### config.mk
export PLATFORM = ihp-sg13g2
export DESIGN_NAME = mt9v034_capture_ctrl
export DESIGN_NICKNAME = d
export VERILOG_FILES = /design/src/rtl/mt9v034_capture_ctrl.sv
export SDC_FILE = /design/constraint.sdc
export NUM_CORES = 1
export LEC_CHECK = 0
export BUFFER_PORTS_ARGS = -buffer_cell sg13g2_buf_2
export CAP_MARGIN = 20
export CORE_MARGIN = 30
export CORE_UTILIZATION = 57
export CTS_CLUSTER_DIAMETER = 80
export DETAILED_ROUTE_END_ITERATION = 6
export HOLD_SLACK_MARGIN = 0.06
export PLACE_DENSITY = 0.9
export SLEW_MARGIN = 20
export SYNTH_ARGS = -nofsm -noshare
export SYNTH_HDL_FRONTEND = slang
export SYNTH_SLANG_ARGS = --single-unit
export TNS_END_PERCENT = 10
### constraint.sdc
create_clock -name pxclk -period 1.7 [get_ports pxclk]
set_input_delay 0.34 -clock pxclk [delete_from_list [all_inputs] [get_ports pxclk]]
set_output_delay 0.34 -clock pxclk [all_outputs]
set_load 0.1 [all_outputs]
### src/rtl/mt9v034_capture_ctrl.sv
// mt9v034_capture_ctrl
// Frame capture sequencer sitting between the MT9V034 embedded-sync detector
// and the pixel packer/DMA. Software arms single-shot or continuous capture;
// the block aligns to a clean frame start, crops to cfg_width x cfg_height,
// marks sof/eol/eof on the marked pixel itself and keeps per-frame statistics.
//
// Optional feature macro: MT9V034_CAPTURE_ERR_EN
//   defined   -> sticky geometry error flags are built
//   undefined -> err_* outputs are tied to 0
//
// Ports:
//   pxclk, reset_n            pixel clock, async active-low reset
//   start, stop, continuous   software control (start honoured only in IDLE)
//   cfg_width, cfg_height     crop geometry, latched on an accepted start
//   line_valid, frame_valid,
//   active_video,
//   pixel_data_valid          detector outputs
//   pixel_accept, sof, eol,
//   eof                       combinational per-pixel markers (zero latency)
//   busy, frame_done          registered status
//   frame_count, last_width,
//   last_height               registered statistics
//   err_short_line,
//   err_long_line, err_height sticky geometry errors
//   dbg_state                 FSM state (0 IDLE, 1 ARMED, 2 CAPTURE, 3 DONE)
//
// Handshake: there is no backpressure. A pixel is offered whenever
// pixel_data_valid & active_video is high, and pixel_accept says in that same
// cycle whether it belongs to the captured frame.
module mt9v034_capture_ctrl #(
  parameter int W_BITS = 10,
  parameter int H_BITS = 10
) (
  input  logic              pxclk,
  input  logic              reset_n,
  input  logic              start,
  input  logic              stop,
  input  logic              continuous,
  input  logic [W_BITS-1:0] cfg_width,
  input  logic [H_BITS-1:0] cfg_height,
  input  logic              line_valid,
  input  logic              frame_valid,
  input  logic              active_video,
  input  logic              pixel_data_valid,
  output logic              pixel_accept,
  output logic              sof,
  output logic              eol,
  output logic              eof,
  output logic              busy,
  output logic              frame_done,
  output logic [15:0]       frame_count,
  output logic [W_BITS-1:0] last_width,
  output logic [H_BITS-1:0] last_height,
  output logic              err_short_line,
  output logic              err_long_line,
  output logic              err_height,
  output logic [1:0]        dbg_state
);

  typedef enum logic [1:0] {
    ST_IDLE    = 2'd0,
    ST_ARMED   = 2'd1,
    ST_CAPTURE = 2'd2,
    ST_DONE    = 2'd3
  } state_t;

  state_t            state_q, state_d;
  logic              seen_low_q, seen_low_d;
  logic              stop_pend_q, stop_pend_d;
  logic [W_BITS-1:0] raw_x_q, raw_x_d;
  logic [W_BITS-1:0] cfg_w_q, cfg_w_d;
  logic [W_BITS-1:0] last_w_q, last_w_d;
  logic [H_BITS-1:0] y_q, y_d;
  logic [H_BITS-1:0] cfg_h_q, cfg_h_d;
  logic [H_BITS-1:0] last_h_q, last_h_d;
  logic [15:0]       fcnt_q, fcnt_d;
  logic              lv_dly_q, fv_dly_q;

  logic qual, in_cap, fv_fall, line_end, frame_end, start_ok;

  assign qual      = pixel_data_valid & active_video;
  assign in_cap    = (state_q == ST_CAPTURE);
  assign fv_fall   = fv_dly_q & ~frame_valid;
  // A line also ends when the frame drops while a line was still open.
  assign line_end  = in_cap & lv_dly_q & (~line_valid | fv_fall);
  assign frame_end = in_cap & fv_fall;
  assign start_ok  = (state_q == ST_IDLE) & start & ~stop &
                     (|cfg_width) & (|cfg_height);

  assign pixel_accept = in_cap & qual & (raw_x_q < cfg_w_q) & (y_q < cfg_h_q);
  assign eol          = pixel_accept & (raw_x_q == cfg_w_q - W_BITS'(1));
  assign eof          = eol & (y_q == cfg_h_q - H_BITS'(1));
  assign sof          = pixel_accept & (raw_x_q == '0) & (y_q == '0);

  always_comb begin
    state_d     = state_q;
    seen_low_d  = seen_low_q;
    stop_pend_d = stop_pend_q;
    raw_x_d     = raw_x_q;
    y_d         = y_q;
    cfg_w_d     = cfg_w_q;
    cfg_h_d     = cfg_h_q;
    last_w_d    = last_w_q;
    last_h_d    = last_h_q;
    fcnt_d      = fcnt_q;

    case (state_q)
      ST_IDLE: begin
        if (start_ok) begin
          state_d    = ST_ARMED;
          cfg_w_d    = cfg_width;
          cfg_h_d    = cfg_height;
          seen_low_d = 1'b0;
        end
      end
      ST_ARMED: begin
        if (stop) begin
          state_d = ST_IDLE;
        end else begin
          if (!frame_valid) seen_low_d = 1'b1;
          // Only a rising frame after an observed low is a clean frame start.
          if (seen_low_q && frame_valid) begin
            state_d = ST_CAPTURE;
            raw_x_d = '0;
            y_d     = '0;
          end
        end
      end
      ST_CAPTURE: begin
        if (stop) stop_pend_d = 1'b1;
        if (line_end) begin
          if (raw_x_q != '0) begin
            if (y_q != '1) y_d = y_q + H_BITS'(1);
            last_w_d = raw_x_q;
          end
          raw_x_d = '0;
        end else if (qual && raw_x_q != '1) begin
          raw_x_d = raw_x_q + W_BITS'(1);
        end
        if (frame_end) state_d = ST_DONE;
      end
      ST_DONE: begin
        if (stop) stop_pend_d = 1'b1;
        fcnt_d     = fcnt_q + 16'd1;
        last_h_d   = y_q;
        seen_low_d = 1'b1;
        state_d    = (continuous && !stop_pend_q && !stop) ? ST_ARMED : ST_IDLE;
      end
      default: state_d = ST_IDLE;
    endcase

    if (state_d == ST_IDLE) stop_pend_d = 1'b0;
  end

  always_ff @(posedge pxclk or negedge reset_n) begin
    if (!reset_n) begin
      state_q     <= ST_IDLE;
      seen_low_q  <= 1'b0;
      stop_pend_q <= 1'b0;
      raw_x_q     <= '0;
      y_q         <= '0;
      cfg_w_q     <= '0;
      cfg_h_q     <= '0;
      last_w_q    <= '0;
      last_h_q    <= '0;
      fcnt_q      <= '0;
      lv_dly_q    <= 1'b0;
      fv_dly_q    <= 1'b0;
    end else begin
      state_q     <= state_d;
      seen_low_q  <= seen_low_d;
      stop_pend_q <= stop_pend_d;
      raw_x_q     <= raw_x_d;
      y_q         <= y_d;
      cfg_w_q     <= cfg_w_d;
      cfg_h_q     <= cfg_h_d;
      last_w_q    <= last_w_d;
      last_h_q    <= last_h_d;
      fcnt_q      <= fcnt_d;
      lv_dly_q    <= line_valid;
      fv_dly_q    <= frame_valid;
    end
  end

  assign busy        = (state_q != ST_IDLE);
  assign frame_done  = (state_q == ST_DONE);
  assign frame_count = fcnt_q;
  assign last_width  = last_w_q;
  assign last_height = last_h_q;
  assign dbg_state   = state_q;

`ifdef MT9V034_CAPTURE_ERR_EN
  logic err_s_q, err_s_d, err_l_q, err_l_d, err_h_q, err_h_d;

  always_comb begin
    err_s_d = err_s_q;
    err_l_d = err_l_q;
    err_h_d = err_h_q;
    if (start_ok) begin
      err_s_d = 1'b0;
      err_l_d = 1'b0;
      err_h_d = 1'b0;
    end else begin
      if (line_end && raw_x_q != '0) begin
        if (raw_x_q < cfg_w_q) err_s_d = 1'b1;
        if (raw_x_q > cfg_w_q) err_l_d = 1'b1;
      end
      // y_d already includes a line end landing in the same cycle.
      if (frame_end && y_d != cfg_h_q) err_h_d = 1'b1;
    end
  end

  always_ff @(posedge pxclk or negedge reset_n) begin
    if (!reset_n) begin
      err_s_q <= 1'b0;
      err_l_q <= 1'b0;
      err_h_q <= 1'b0;
    end else begin
      err_s_q <= err_s_d;
      err_l_q <= err_l_d;
      err_h_q <= err_h_d;
    end
  end

  assign err_short_line = err_s_q;
  assign err_long_line  = err_l_q;
  assign err_height     = err_h_q;
`else
  assign err_short_line = 1'b0;
  assign err_long_line  = 1'b0;
  assign err_height     = 1'b0;
`endif

endmodule

### ihp-sg13g2_excerpts/config.mk
# Some lines of ihp-sg13g2/config.mk
# The design's config.mk overrides what is set with ?=.
export DONT_USE_CELLS += \
sg13g2_lgcp_1 \
sg13g2_sighold \
sg13g2_slgcp_1 \
sg13g2_dfrbp_2
export CORE_MARGIN ?= 17.5
export PLACE_DENSITY ?= 0.65
export MIN_ROUTING_LAYER    ?= Metal2
export MAX_ROUTING_LAYER    ?= Metal5
### ihp-sg13g2_excerpts/tech.lef
# Some lines of ihp-sg13g2/lef/sg13g2_tech.lef
LAYER Metal2
  TYPE ROUTING ;
  DIRECTION VERTICAL ;
  PITCH 0.48 ;
  WIDTH 0.20 ;
END Metal2
LAYER Metal3
  TYPE ROUTING ;
  DIRECTION HORIZONTAL ;
  PITCH 0.42 ;
  WIDTH 0.20 ;
END Metal3
LAYER Metal4
  TYPE ROUTING ;
  DIRECTION VERTICAL ;
  PITCH 0.48 ;
  WIDTH 0.20 ;
END Metal4
LAYER Metal5
  TYPE ROUTING ;
  DIRECTION HORIZONTAL ;
  PITCH 0.42 ;
  WIDTH 0.20 ;
END Metal5
# Some lines of ihp-sg13g2/lef/sg13g2_stdcell.lef
SITE CoreSite
  CLASS CORE ;
  SIZE 0.48 BY 3.78 ;
END CoreSite
### ihp-sg13g2_excerpts/setRC.tcl
# Some lines of ihp-sg13g2/setRC.tcl
# kohm/um and pF/um, for estimates until the routed wires are extracted.
set_layer_rc -layer Metal2 -resistance 2.53519E-03 -capacitance 1.69121E-04
set_layer_rc -layer Metal3 -resistance 1.54329E-03 -capacitance 1.82832E-04
set_layer_rc -layer Metal4 -resistance 6.31424E-04 -capacitance 1.66454E-04
set_layer_rc -layer Metal5 -resistance 6.84051E-04 -capacitance 8.57431E-05
set_wire_rc -signal -resistance 2.07259E-03 -capacitance 1.73072E-04
set_wire_rc -clock -resistance 2.48603E-03 -capacitance 1.44812E-04
### ihp-sg13g2_excerpts/cells.lib
/* Excerpt of the cell library that the flow read, with its values unchanged. Cells: for some kinds
   of gate, the type with the most total area after synthesis of the first run. Some cells of the
   worst setup path after layout of the first run are included. Some of that path's arcs have their
   delay table, in full. Everything else is left out. */
/* ihp-sg13g2/lib/sg13g2_stdcell_typ_1p20V_25C.lib */
library (sg13g2_stdcell_typ_1p20V_25C) {
  delay_model : table_lookup;
  capacitive_load_unit (1,pf);
  leakage_power_unit : "1pW";
  time_unit : "1ns";
  voltage_unit : "1V";
  input_threshold_pct_fall : 50;
  input_threshold_pct_rise : 50;
  nom_temperature : 25;
  nom_voltage : 1.2;
  output_threshold_pct_fall : 50;
  output_threshold_pct_rise : 50;
  slew_lower_threshold_pct_fall : 20;
  slew_lower_threshold_pct_rise : 20;
  slew_upper_threshold_pct_fall : 80;
  slew_upper_threshold_pct_rise : 80;
  operating_conditions (sg13g2_stdcell_typ_1p20V_25C) {
    process : 1;
    temperature : 25;
    voltage : 1.2;
  }
  lu_table_template (TIMING_DELAY_7x7ds1) {
    variable_1 : input_net_transition;
    variable_2 : total_output_net_capacitance;
  }
  cell (sg13g2_buf_16) {
    area : 45.36;
    pin (X) {
      direction : "output";
      function : "A";
      timing () {
        related_pin : "A";
        timing_sense : positive_unate;
        timing_type : combinational;
        cell_rise (TIMING_DELAY_7x7ds1) {
          index_1 ("0.0186, 0.0966, 0.174, 0.3294, 0.6408, 1.263, 2.5074");
          index_2 ("0.001, 0.3744, 0.624, 1.0368, 1.728, 2.88, 4.8");
          values ( \
            "0.0559696, 0.129942, 0.174003, 0.246122, 0.366899, 0.567565, 0.901839", \
            "0.09361, 0.168776, 0.212744, 0.284899, 0.405533, 0.606663, 0.940961", \
            "0.118026, 0.195208, 0.238981, 0.311206, 0.431669, 0.632459, 0.966917", \
            "0.153532, 0.234971, 0.278392, 0.350112, 0.470125, 0.670778, 1.00496", \
            "0.20233, 0.294003, 0.336776, 0.408536, 0.527923, 0.72739, 1.06152", \
            "0.267844, 0.375442, 0.419163, 0.490642, 0.60992, 0.808407, 1.14129", \
            "0.357741, 0.487835, 0.534002, 0.609052, 0.728364, 0.926306, 1.25873" \
          );
        }
      }
    }
    pin (A) {
      direction : "input";
      capacitance : 0.0170499;
    }
  }
  cell (sg13g2_dfrbpq_1) {
    area : 48.9888;
    cell_leakage_power : 510.516;
    pin (Q) {
      direction : "output";
      function : "IQ";
    }
    pin (CLK) {
      direction : "input";
      capacitance : 0.00276968;
    }
    pin (D) {
      direction : "input";
      capacitance : 0.00141962;
    }
    pin (RESET_B) {
      direction : "input";
      capacitance : 0.00508666;
    }
    ff (IQ,IQN) {
      clear : "RESET_B'";
      clocked_on : "CLK";
      next_state : "D";
    }
  }
  cell (sg13g2_mux2_1) {
    area : 18.144;
    cell_leakage_power : 246.339;
    pin (X) {
      direction : "output";
      function : "(!S*A0)+(S*A1)";
    }
    pin (A0) {
      direction : "input";
      capacitance : 0.00278055;
    }
    pin (A1) {
      direction : "input";
      capacitance : 0.00288461;
    }
    pin (S) {
      direction : "input";
      capacitance : 0.00505031;
    }
  }
  cell (sg13g2_nor4_2) {
    area : 21.7728;
    pin (Y) {
      direction : "output";
      function : "!(A+B+C+D)";
      timing () {
        related_pin : "B";
        timing_sense : negative_unate;
        timing_type : combinational;
        cell_rise (TIMING_DELAY_7x7ds1) {
          index_1 ("0.0186, 0.0966, 0.174, 0.3294, 0.6408, 1.263, 2.5074");
          index_2 ("0.001, 0.0468, 0.078, 0.1296, 0.216, 0.36, 0.6");
          values ( \
            "0.106402, 0.381209, 0.565723, 0.870422, 1.38039, 2.23012, 3.64633", \
            "0.131772, 0.407908, 0.592791, 0.898184, 1.40872, 2.25888, 3.6756", \
            "0.148284, 0.429142, 0.614416, 0.91995, 1.43094, 2.28123, 3.69725", \
            "0.171035, 0.469407, 0.655678, 0.961455, 1.47611, 2.32276, 3.73989", \
            "0.198486, 0.541047, 0.735455, 1.04524, 1.55715, 2.40812, 3.82583", \
            "0.229612, 0.652975, 0.869757, 1.19948, 1.724, 2.5772, 3.99471", \
            "0.283305, 0.82364, 1.08197, 1.45514, 2.02385, 2.90841, 4.33699" \
          );
        }
      }
    }
    pin (A) {
      direction : "input";
      capacitance : 0.00575888;
    }
    pin (B) {
      direction : "input";
      capacitance : 0.00571716;
    }
    pin (C) {
      direction : "input";
      capacitance : 0.00567206;
    }
    pin (D) {
      direction : "input";
      capacitance : 0.00553397;
    }
  }
  cell (sg13g2_o21ai_1) {
    area : 9.072;
    cell_leakage_power : 126.64;
    pin (Y) {
      direction : "output";
      function : "!((A1+A2)*B1)";
    }
    pin (A1) {
      direction : "input";
      capacitance : 0.00337155;
    }
    pin (A2) {
      direction : "input";
      capacitance : 0.0033406;
    }
    pin (B1) {
      direction : "input";
      capacitance : 0.00320963;
    }
  }
  cell (sg13g2_or4_1) {
    area : 14.5152;
    pin (X) {
      direction : "output";
      function : "(A+B+C+D)";
      timing () {
        related_pin : "A";
        timing_sense : positive_unate;
        timing_type : combinational;
        cell_fall (TIMING_DELAY_7x7ds1) {
          index_1 ("0.0186, 0.0966, 0.174, 0.3294, 0.6408, 1.263, 2.5074");
          index_2 ("0.001, 0.0234, 0.039, 0.0648, 0.108, 0.18, 0.3");
          values ( \
            "0.186325, 0.273292, 0.314355, 0.376627, 0.47518, 0.635858, 0.90263", \
            "0.21251, 0.299456, 0.341238, 0.403, 0.501472, 0.662333, 0.928837", \
            "0.231399, 0.318971, 0.360401, 0.422785, 0.520952, 0.681753, 0.948369", \
            "0.259576, 0.349301, 0.391453, 0.454151, 0.552887, 0.713769, 0.980452", \
            "0.297874, 0.392412, 0.436033, 0.500334, 0.599201, 0.760749, 1.0277", \
            "0.342544, 0.448359, 0.494647, 0.560988, 0.661532, 0.823234, 1.09098", \
            "0.390952, 0.517973, 0.570618, 0.642783, 0.748923, 0.912335, 1.18113" \
          );
        }
      }
    }
    pin (A) {
      direction : "input";
      capacitance : 0.00258785;
    }
    pin (B) {
      direction : "input";
      capacitance : 0.00249715;
    }
    pin (C) {
      direction : "input";
      capacitance : 0.00246439;
    }
    pin (D) {
      direction : "input";
      capacitance : 0.00238229;
    }
  }
  cell (sg13g2_xnor2_1) {
    area : 14.5152;
    cell_leakage_power : 194.767;
    pin (Y) {
      direction : "output";
      function : "!(A^B)";
    }
    pin (A) {
      direction : "input";
      capacitance : 0.00562179;
    }
    pin (B) {
      direction : "input";
      capacitance : 0.00508831;
    }
  }
}
# [Use of the excerpt's cells after synthesis of the first run]
[synth_cell_usage] cell_type="dfrbpq_1" count=82 total_area_um2=4017.1
[synth_cell_usage] cell_type="mux2_1" count=37 total_area_um2=671.3
[synth_cell_usage] cell_type="o21ai_1" count=43 total_area_um2=390.1
[synth_cell_usage] cell_type="xnor2_1" count=22 total_area_um2=319.3
[synth_cell_usage] cell_type="or4_1" count=5 total_area_um2=72.6
[synth_cell_usage] cell_type="nor4_2" count=1 total_area_um2=21.8
[synth_cell_usage] cell_type="other types (27)" count=303 total_area_um2=2766.5
[synth_cell_usage] cell_type="all cells" count=493 total_area_um2=8258.7

# [Cell delays on the worst setup path of the routed design of the first run]
# With extracted wires. A load is pins plus wire; the timer also models wire resistance, so a delay can differ from the table's value at that load.
[layout_path_start] kind="reg2out" launch_clk_at_ns=0.3363
[layout_path_arcs] cell_type="dfrbpq_1" pins="CLK -> Q" edge_in_out="rise -> fall" input_wire_delay_ns=0.0000 input_slew_ns=0.0340 fanout=2 load_pF=0.0066 arc_delay_ns=0.1753
[layout_path_arcs] cell_type="or4_1" pins="A -> X" edge_in_out="fall -> fall" input_wire_delay_ns=0.0000 input_slew_ns=0.0294 fanout=4 load_pF=0.0202 arc_delay_ns=0.2642
[layout_path_arcs] cell_type="nor4_2" pins="D -> Y" edge_in_out="fall -> rise" input_wire_delay_ns=0.0002 input_slew_ns=0.1007 fanout=2 load_pF=0.0092 arc_delay_ns=0.1375
[layout_path_arcs] cell_type="xor2_1" pins="B -> X" edge_in_out="rise -> rise" input_wire_delay_ns=0.0000 input_slew_ns=0.1417 fanout=1 load_pF=0.0039 arc_delay_ns=0.1354
[layout_path_arcs] cell_type="nand3_1" pins="A -> Y" edge_in_out="rise -> fall" input_wire_delay_ns=0.0000 input_slew_ns=0.0682 fanout=1 load_pF=0.0053 arc_delay_ns=0.0876
[layout_path_arcs] cell_type="or4_1" pins="A -> X" edge_in_out="fall -> fall" input_wire_delay_ns=0.0001 input_slew_ns=0.0731 fanout=2 load_pF=0.0180 arc_delay_ns=0.2701
[layout_path_arcs] cell_type="nor4_2" pins="B -> Y" edge_in_out="fall -> rise" input_wire_delay_ns=0.0005 input_slew_ns=0.0922 fanout=1 load_pF=0.0211 arc_delay_ns=0.2514
[layout_path_arcs] cell_type="buf_16" pins="A -> X" edge_in_out="rise -> rise" input_wire_delay_ns=0.0004 input_slew_ns=0.2314 fanout=1 load_pF=0.1088 arc_delay_ns=0.1525
[layout_capture] arrival_ns=1.8150 t_required_ns=1.3600 slack_ns=-0.4550

==> results of run 1 <==
==> critical path: stages (launching register included) <==
cell      delay (ns)
dfrbpq_1        0.18
or4_1           0.26
nor4_2          0.14
xor2_1          0.14
nand3_1         0.09
or4_1           0.27
nor4_2          0.25
buf_16          0.15
==> routing by layer <==
layer   up-vias  GRT usage
Metal1     1998          -
Metal2     1802      0.190
Metal3      186      0.102
Metal4        2   0.000401
Metal5        -          0
==> sequential cells by signal (all words and copies together) (netlist names) <==
signal       flops
cfg_h_q         10
cfg_w_q         10
dbg_state        2
frame_count     16
fv_dly_q         1
last_height     10
last_width      10
lv_dly_q         1
raw_x_q         10
seen_low_q       1
stop_pend_q      1
y_q             10
==> layout make-up <==
| class | count | area, um2 |
|---|---|---|
| clock buffers | 17 | 392 |
| clock inverters | 14 | 76.2 |
| fillers | 653 | 4440 |
| inverters | 27 | 152 |
| multi-input cells | 337 | 3690 |
| flip-flops and latches | 82 | 4020 |
| tie cells | 3 | 21.8 |
| repair buffers | 135 | 1270 |
==> what timing repair did <==
item	CTS	global route
pin swaps	3	0
setup endpoints to repair	4	4
resized for setup	6	0
cloned	0	0
==> placed cells by master, fill, tap and decap left out, drive strengths merged, types with 16 or more instances in the layout <==
cell,n
nand2b,23
a21oi,16
buf,152
nor3,17
nand2,29
inv,41
o21ai,43
nand3,22
mux2,37
nor2,32
nor4,18
dfrbpq,82
xnor2,22
==> metrics by stage <==
stage,utilization,hold slack (ns)
finish,0.684,0.100
CTS,0.684,0.0861
global placement,0.650,0.270
floorplan,-,0.275
global route,0.684,0.0689
detailed placement,0.650,0.277
==> report_power, final <==
group	total (mW)	switching, mW	internal (mW)
sequential	3.43	0.235	3.19
combinational	2.07	1.28	0.790
clock	1.27	0.531	0.735
total	6.76	2.04	4.72
==> worst min-delay path by stage <==
stage / end / slack, ns / startpoint
6_report: lv_dly_q / 0.10 / line_valid
5_1_grt: lv_dly_q / 0.07 / line_valid
4_1_cts: lv_dly_q / 0.09 / line_valid
3_5_place_dp: last_height[3] / 0.28 / last_height[3]
3_3_place_gp: frame_count[15] / 0.27 / frame_count[15]
2_1_floorplan: stop_pend_q / 0.27 / stop_pend_q
==> logic make-up (layout without fill, tap and decap cells) <==
| logic type | count (synthesis) | count (layout) | share of synthesized area |
|---|---|---|---|
| buf+inv | 73 | 193 | 0.0692 |
| xor+xnor | 32 | 32 | 0.0562 |
| simple gates | 189 | 189 | 0.213 |
| other cells | 1 | 3 | 0.000879 |
| flops | 82 | 82 | 0.486 |
| mux | 37 | 37 | 0.0813 |
| compound gates | 79 | 79 | 0.0933 |
==> results.cfg, run 1 <==
[sta]
fin_crit_ns = 2.15
post-route-period-util = 1.27
layout_setup_ws_ns = -0.455
worstMarginPinSlew_ns = 0.393
tns_ns = -1.27
finalClockSkew_ns = 0.00580
hold_viol_final = 0
finalMaxSlewViolations = 0
drv_fanout = 1
rsz0062_at_grt = true
setup_viol = 4
max_slew_margin = 0.843
fmax_mhz = 464

[grt]
grt_usage = 0.0706
grt_pass1_vias = 3908
antenna_found_initial = 0
grt_start_max_net_pins = 17
grt_overflow = 0
grt_pass1_wl_um = 26700

[critical_path]
worstReg2RegEnd = frame_count[15]
crit_type = flop to primary output
cp_max_fo = 4
cp-end-kind = primary output
arrival_ns = 1.81
reg2reg_from = dbg_state[0]
critPathLaunchType = flop
r2r_slack_ns = 0.18
rr_worst_depth = 6
cp-endpoint = eof
crit_path_start = cfg_w_q[3]
worstPathRequired_ns = 1.36

[floorplan]
die_w_um = 180
fp-row-count = 31
fp.dieH_um = 180
io_pins = 76
dieArea_mm2 = 0.0325
n_tap_cell = 0
core_mm2 = 0.0141
start_util = 0.587

[clock_tree]
cts_tree = done
clkTransAtPathRegs_ns = 0.04
cts_root_buffer = buf_4
cts.htree.levels = 4
cts.sinks = 82
postCtsSetupRepairBufs = 0
clkLatencyLatePin_ns = 0.34
hold_buffers = 0
cts_buffers = 17
clockBufferDepth = 2

[cells_and_area]
design_area_mm2 = 0.00962
finalNetCount = 632
stdcell_count = 615
diodes = 0
synthToLayoutAreaGrowth_pct = 16.5
drive_gt1_frac = 0.174

[detailed_routing]
dr_total_vias = 3988
metal2_length_um = 9400
remaining_drc_errors = 0
drt_wl_total_um = 17200
dr.pass1.iters = 4
wl_per_cell_um = 28.0
postRouteAntennaNets = 0
first_iter_violations = 272
wl_metal3_um = 6780
vias_per_cell = 6.48
metal4_length_um = 1020
top_layer_used = Metal5

[power]
ir_drop_mv = 10.0
power.total_mw = 6.76
p_per_area_mw_per_mm2 = 702
p_leak_nw = 344

[place]
post-place-cells = 584
gp_congestion = 0.523
placed_cell_area_mm2 = 0.00914
dp_hpwl_um = 13700
pre_cts_ws_ns = -0.111
portBuffers = 72

[yosys]
netlist_instances = 493
ys.flop_type = dfrbpq_1
ys_top_cells_by_area = dfrbpq_1, mux2_1, o21ai_1, xnor2_1, nor2_1
yosys-top-cells-count = dfrbpq_1, o21ai_1, mux2_1
synth_cell_type_count = 33
yosysTopAreaCell = dfrbpq_1
ys_seq_area_frac = 0.486
synth_top_area_share = 0.486
synth_most_common_cell = dfrbpq_1
yosysWarnings = 1
syn-mean-instance-area_um2 = 16.8
synth_area_mm2 = 0.00826
synth_seq_cells = 82

[status]
violations = max-fanout violations, negative setup slack
status = complete, but fails checks

[job]
drv_cap = 0

[hold_path]
hold_depth = 1
hold_path_class = input port to flop
No activity file was read; power rests on OpenSTA's default activity.
==> run 2, diff against run 1 <==
==> constraint.sdc (replaced) <==
create_clock -name pxclk -period 1.7 [get_ports pxclk]
set_input_delay 0.255 -clock pxclk [delete_from_list [all_inputs] [get_ports pxclk]]
set_output_delay 0.255 -clock pxclk [all_outputs]
set_load 0.1 [all_outputs]
==> run 2 against run 1 <==
Effect of this change:
- the run still ends with max-fanout violations, negative setup slack unresolved
- global-route usage down 0.26 points
- combinational power down 4%
- sequential share of layout area up 0.33 points
- utilization down 0.53 points
- cell count down 1.5%
- via count down 2.1%
- clock skew about the same
- flip-flop and latch count unchanged
- non-clock buffer count down 9
- worst setup slack better by 0.060 ns
- clock power about the same
- largest power group unchanged
==> results.cfg, run 2 (synthesized netlist as in run 1, its figures left out) <==
[status]
status = complete, but fails checks
violations = max-fanout violations, negative setup slack

[grt]
grt_pass1_vias = 3795
grt_pass1_wl_um = 25700
grt_overflow = 0
antenna_found_initial = 0
grt_usage = 0.0681
grt_start_max_net_pins = 17

[critical_path]
path_delay_family = simple AND/OR/NAND/NOR gates
crit_type = flop to primary output
slowest_stage = or4_1
cp-end-kind = primary output
crit_chain = or4_1, buf_2, nor2b_2, mux2_1, mux2_1, or4_1, nor4_2, buf_16
slowest_delay_ns = 0.25
critPathLaunchType = flop
worstPathRequired_ns = 1.44
arrival_ns = 1.84
cp_max_fo = 3
critPathBufInv = 2

[sta]
tns_ns = -0.973
hold_viol_final = 0
setup_viol = 4
whs_ns = 0.116
post-route-period-util = 1.23
worstMarginPinSlew_ns = 0.306
fmax_mhz = 477
fin_crit_ns = 2.10
drv_fanout = 1
finalMaxSlewViolations = 0
rsz0062_at_grt = true
layout_setup_ws_ns = -0.395
finalClockSkew_ns = 0.00545
max_slew_margin = 0.878

[cells_and_area]
largest_reg_flops = 16
diodes = 0
nFillCells = 632
fin_util = 0.679
drive_gt1_frac = 0.177
final_common_cell = dfrbpq_1
finalNetCount = 623
layout_common_cells = dfrbpq_1, buf_2, o21ai_1, buf_1, inv_1
synthToLayoutAreaGrowth_pct = 15.6

[clock_tree]
clkLatencyLatePin_ns = 0.34
cts_buffers = 17
cts.htree.levels = 4
clockBufferDepth = 2
cts.sinks = 82
cts_tree = done
clkTransAtPathRegs_ns = 0.03
cts_root_buffer = buf_4

[hold_path]
hold_path_class = input port to asynchronous set/reset pin

[place]
gp_congestion = 0.526
pre_cts_ws_ns = -0.0238
portBuffers = 72
dp_hpwl_um = 13300

[detailed_routing]
dr_total_vias = 3903
first_iter_violations = 214
remaining_drc_errors = 0
wl_per_cell_um = 27.6
vias_per_cell = 6.44
dr.pass1.iters = 4
postRouteAntennaNets = 0
drt_wl_total_um = 16700

[job]
drv_cap = 0

[power]
p_per_area_mw_per_mm2 = 703
p_leak_nw = 350
power.total_mw = 6.72
ir_drop_mv = 9.61

[floorplan]
fp-row-count = 31
start_util = 0.587
fp.dieH_um = 180
n_tap_cell = 0
io_pins = 76
die_w_um = 180
dieArea_mm2 = 0.0325
core_mm2 = 0.0141
[run 2: metrics by stage]
stage / instances / area [um2]
finish: 606 / 9550
floorplan: 495 / 8320
CTS: 604 / 9520
detailed placement: 570 / 8970
global placement: 570 / 8970
global route: 606 / 9550
[run 2: cell type report]
type	instances	area, um2	area share
Clock buffer	17	392	0.0410
Clock inverter	14	76.2	0.00798
Timing Repair Buffer	126	1200	0.125
Inverter	27	149	0.0156
Sequential cell	82	4020	0.421
Tie cell	3	21.8	0.00228
Multi-Input combinational cell	337	3700	0.387
[run 2: routing by layer]
metal / vias up / part of all wire / wire length (um) / global-route usage
Metal1: 1983 / - / - / -
Metal2: 1790 / 0.55 / 9230 / 0.181
Metal3: 128 / 0.40 / 6770 / 0.100
Metal4: 2 / 0.043 / 712 / 0.000134
Metal5: - / 0.00096 / 16 / 0
[run 2: path summary, 6_finish.rpt]
| check | start | endpoint | slack, ns | cells after the start |
|---|---|---|---|---|
| worst max-delay path | cfg_w_q[3] | eof | -0.40 | 8 |
| worst min-delay path | reset_n | frame_count[6] | 0.12 | 1 |
| worst max register to register | frame_count[0] | frame_count[15] | 0.21 | 6 |
| worst min register to register | frame_count[15] | frame_count[15] | 0.28 | 1 |
| max in group asynchronous | reset_n | frame_count[10] | 1.03 | 3 |
| min in group pxclk | cfg_height[1] | cfg_h_q[1] | 0.12 | 2 |
[run 2: where the power goes]
group          internal, mW  total, mW  switching [mW]
clock                 0.734       1.25           0.519
sequential             3.19       3.47           0.279
combinational         0.775       1.99            1.22
[run 2: repair_timing]
item                                   CTS  global route
setup buffers                            1             2
hold buffers                             2             0
endpoints found under the hold margin    2             0
pin swaps                                7             4
resized for setup                        7             3
setup endpoints to repair                4             4
==> run 3, diff against run 2 <==
--- a/config.mk
+++ b/config.mk
@@ -5,12 +5,14 @@
 export SDC_FILE = /design/constraint.sdc
 export NUM_CORES = 1
 export LEC_CHECK = 0
+export ABC_AREA = 1
 export BUFFER_PORTS_ARGS = -buffer_cell sg13g2_buf_2
 export CAP_MARGIN = 20
 export CORE_MARGIN = 30
 export CORE_UTILIZATION = 57
 export CTS_CLUSTER_DIAMETER = 80
 export DETAILED_ROUTE_END_ITERATION = 6
+export GPL_TIMING_DRIVEN = 0
 export HOLD_SLACK_MARGIN = 0.06
 export PLACE_DENSITY = 0.9
 export SLEW_MARGIN = 20
==> run 3 against run 2 <==
Effect of this change:
- synthesized cell count rose by 10%
- worst setup slack improved by 0.19 ns
- global-route usage rose by 0.96 points
- cell count rose by 13%
- critical endpoint unchanged
- combinational power rose by 30%
- sequential power rose by 5%
- clock power barely moved
- worst hold slack got worse by 0.027 ns
- highest routed layer unchanged
- largest cell class unchanged
- non-clock buffer count rose by 3
- the run still ends with max-fanout violations, negative setup slack unresolved
==> results.cfg, run 3 <==
[floorplan]
die_w_um = 178
n_tap_cell = 0
fp.dieH_um = 178
core_mm2 = 0.0137
start_util = 0.574
io_pins = 76
fp-row-count = 31
dieArea_mm2 = 0.0315

[clock_tree]
cts.htree.levels = 4
clkTransAtPathRegs_ns = 0.03
clkLatencyLatePin_ns = 0.33
cts_buffers = 17
cts.sinks = 82
clockBufferDepth = 2
cts_root_buffer = buf_4
cts_tree = done

[cells_and_area]
drive_gt1_frac = 0.226
synthToLayoutAreaGrowth_pct = 21.0
final_common_cell = nand2_1
largest_reg_flops = 16
diodes = 0
finalNetCount = 702
layout_common_cells = nand2_1, buf_2, inv_1
fin_util = 0.695

[detailed_routing]
dr_total_vias = 4257
vias_per_cell = 6.21
drt_wl_total_um = 18000
dr.pass1.iters = 5
first_iter_violations = 304
remaining_drc_errors = 0
postRouteAntennaNets = 0
wl_per_cell_um = 26.3

[place]
portBuffers = 72
dp_hpwl_um = 13900
gp_congestion = 0.514

[hold_path]
hold_path_class = input port to flop
hold_end = cfg_h_q[7]
min_from = cfg_height[7]
hold_depth = 3

[critical_path]
path_delay_family = simple AND/OR/NAND/NOR gates
rr_worst_depth = 14
r2r_slack_ns = 0.02
cp-end-kind = primary output
arrival_ns = 1.65
slowest_stage = dfrbpq_2
crit_type = flop to primary output
critPathLaunchType = flop
worstPathRequired_ns = 1.44
worstReg2RegEnd = raw_x_q[7]
reg2reg_from = raw_x_q[0]
crit_chain = nor2_2, nand3_1, nor3_2, buf_2, xnor2_1, a21oi_1, nand2_1, nor2b_1, nand3_1, nor3_2, buf_8
critPathBufInv = 2
cp_max_fo = 2
slowest_delay_ns = 0.19

[yosys]
synth_cell_type_count = 29
ys.flop_type = dfrbpq_1
syn-mean-instance-area_um2 = 14.5
synth_most_common_cell = nand2_1
yosysWarnings = 1
netlist_instances = 544
ys_seq_area_frac = 0.510
yosysTopAreaCell = dfrbpq_1
yosys-top-cells-count = nand2_1, dfrbpq_1, inv_1
ys_top_cells_by_area = dfrbpq_1, nand2_1, o21ai_1, inv_1, nor2_1
synth_area_mm2 = 0.00788
synth_top_area_share = 0.510
synth_seq_cells = 82

[sta]
finalMaxSlewViolations = 0
fin_crit_ns = 1.91
fmax_mhz = 525
setup_viol = 4
layout_setup_ws_ns = -0.206
worstMarginPinSlew_ns = 0.261
hold_viol_final = 0
drv_fanout = 1
rsz0062_at_grt = true
max_slew_margin = 0.896
finalClockSkew_ns = 0.00347
post-route-period-util = 1.12

[grt]
grt_pass1_vias = 4075
grt_overflow = 0
grt_pass1_wl_um = 27700
grt_start_max_net_pins = 17
antenna_found_initial = 0
grt_usage = 0.0777

[job]
drv_cap = 0

[status]
violations = max-fanout violations, negative setup slack
status = complete, but fails checks

[power]
p_per_area_mw_per_mm2 = 783
p_leak_nw = 332
ir_drop_mv = 10.1
power.total_mw = 7.47
## run 3: worst register-to-register path, stage by stage (launching register included)
cell	delay (ns)
dfrbpq_2	0.19
buf_8	0.08
nand3_1	0.16
nor2_2	0.12
nand2_2	0.08
nor2_2	0.10
nand2_2	0.07
nor2_2	0.11
nand2_2	0.06
o21ai_1	0.11
nand2_1	0.09
buf_4	0.09
buf_4	0.09
o21ai_1	0.07
nor2b_1	0.13
## run 3: routing by layer
metal   up-vias  wire, um  GRT usage
Metal4        8      1050    0.00142
Metal2     1963      9470      0.205
Metal3      192      7470      0.114
Metal5        -        51          0
Metal1     2094         -          -
## run 3: worst max-delay path by stage
stage / start / slack [ns] / cells after the start / end
6_report: cfg_w_q[0] / -0.21 / 11 / eof
5_1_grt: cfg_h_q[0] / -0.33 / 10 / eof
3_5_place_dp: frame_valid / -0.04 / 11 / y_q[3]
4_1_cts: cfg_w_q[0] / -0.23 / 11 / eof
3_3_place_gp: cfg_w_q[1] / 0.0007 / 10 / eof
2_1_floorplan: cfg_w_q[1] / -0.03 / 9 / eof
## run 3: area by class of cell
type	count	area, um2
fillers	615	4180
flip-flops and latches	82	4040
multi-input cells	367	3380
repair buffers	108	1010
inverters	73	423
clock buffers	17	392
plain buffers	21	201
clock inverters	14	76.2
tie cells	3	21.8
## run 3: through the flow
stage | area (um2) | TNS, ns | std cells | hold slack, ns | setup slack, ns
2_1_floorplan | 7940 | -0.0545 | 546 | 0.277 | -0.0274
3_3_place_gp | 8600 | 0 | 618 | 0.271 | 0.000661
3_5_place_dp | 8780 | -0.0927 | 643 | 0.275 | -0.0386
4_1_cts | 9440 | -0.596 | 683 | 0.0774 | -0.230
5_1_grt | 9540 | -1.19 | 685 | 0.0629 | -0.334
6_report | 9540 | -0.622 | 685 | 0.0888 | -0.206
## run 3: cells by family after synthesis
logic type | Yosys count | share of synthesized area
AND/OR/NAND/NOR | 243 | 0.253
AO/OA/AOI/OAI | 100 | 0.118
buffers and inverters | 94 | 0.0732
flip-flops | 82 | 0.510
XOR/XNOR | 21 | 0.0387
multiplexers | 3 | 0.00691
other | 1 | 0.000921
## run 3: report_power, final
group / switching, mW / internal [mW]
Combinational: 1.80 / 0.792
Sequential: 0.269 / 3.36
Clock: 0.518 / 0.734
## run 3: timing repair
| action | 4_1_cts | 5_1_grt |
|---|---|---|
| pin swaps | 6 | 14 |
| setup buffers | 7 | 2 |
| endpoints found under the hold margin | 2 | 0 |
| setup endpoints to repair | 17 | 26 |
| hold buffers | 2 | 0 |
| gates resized for setup | 23 | 27 |
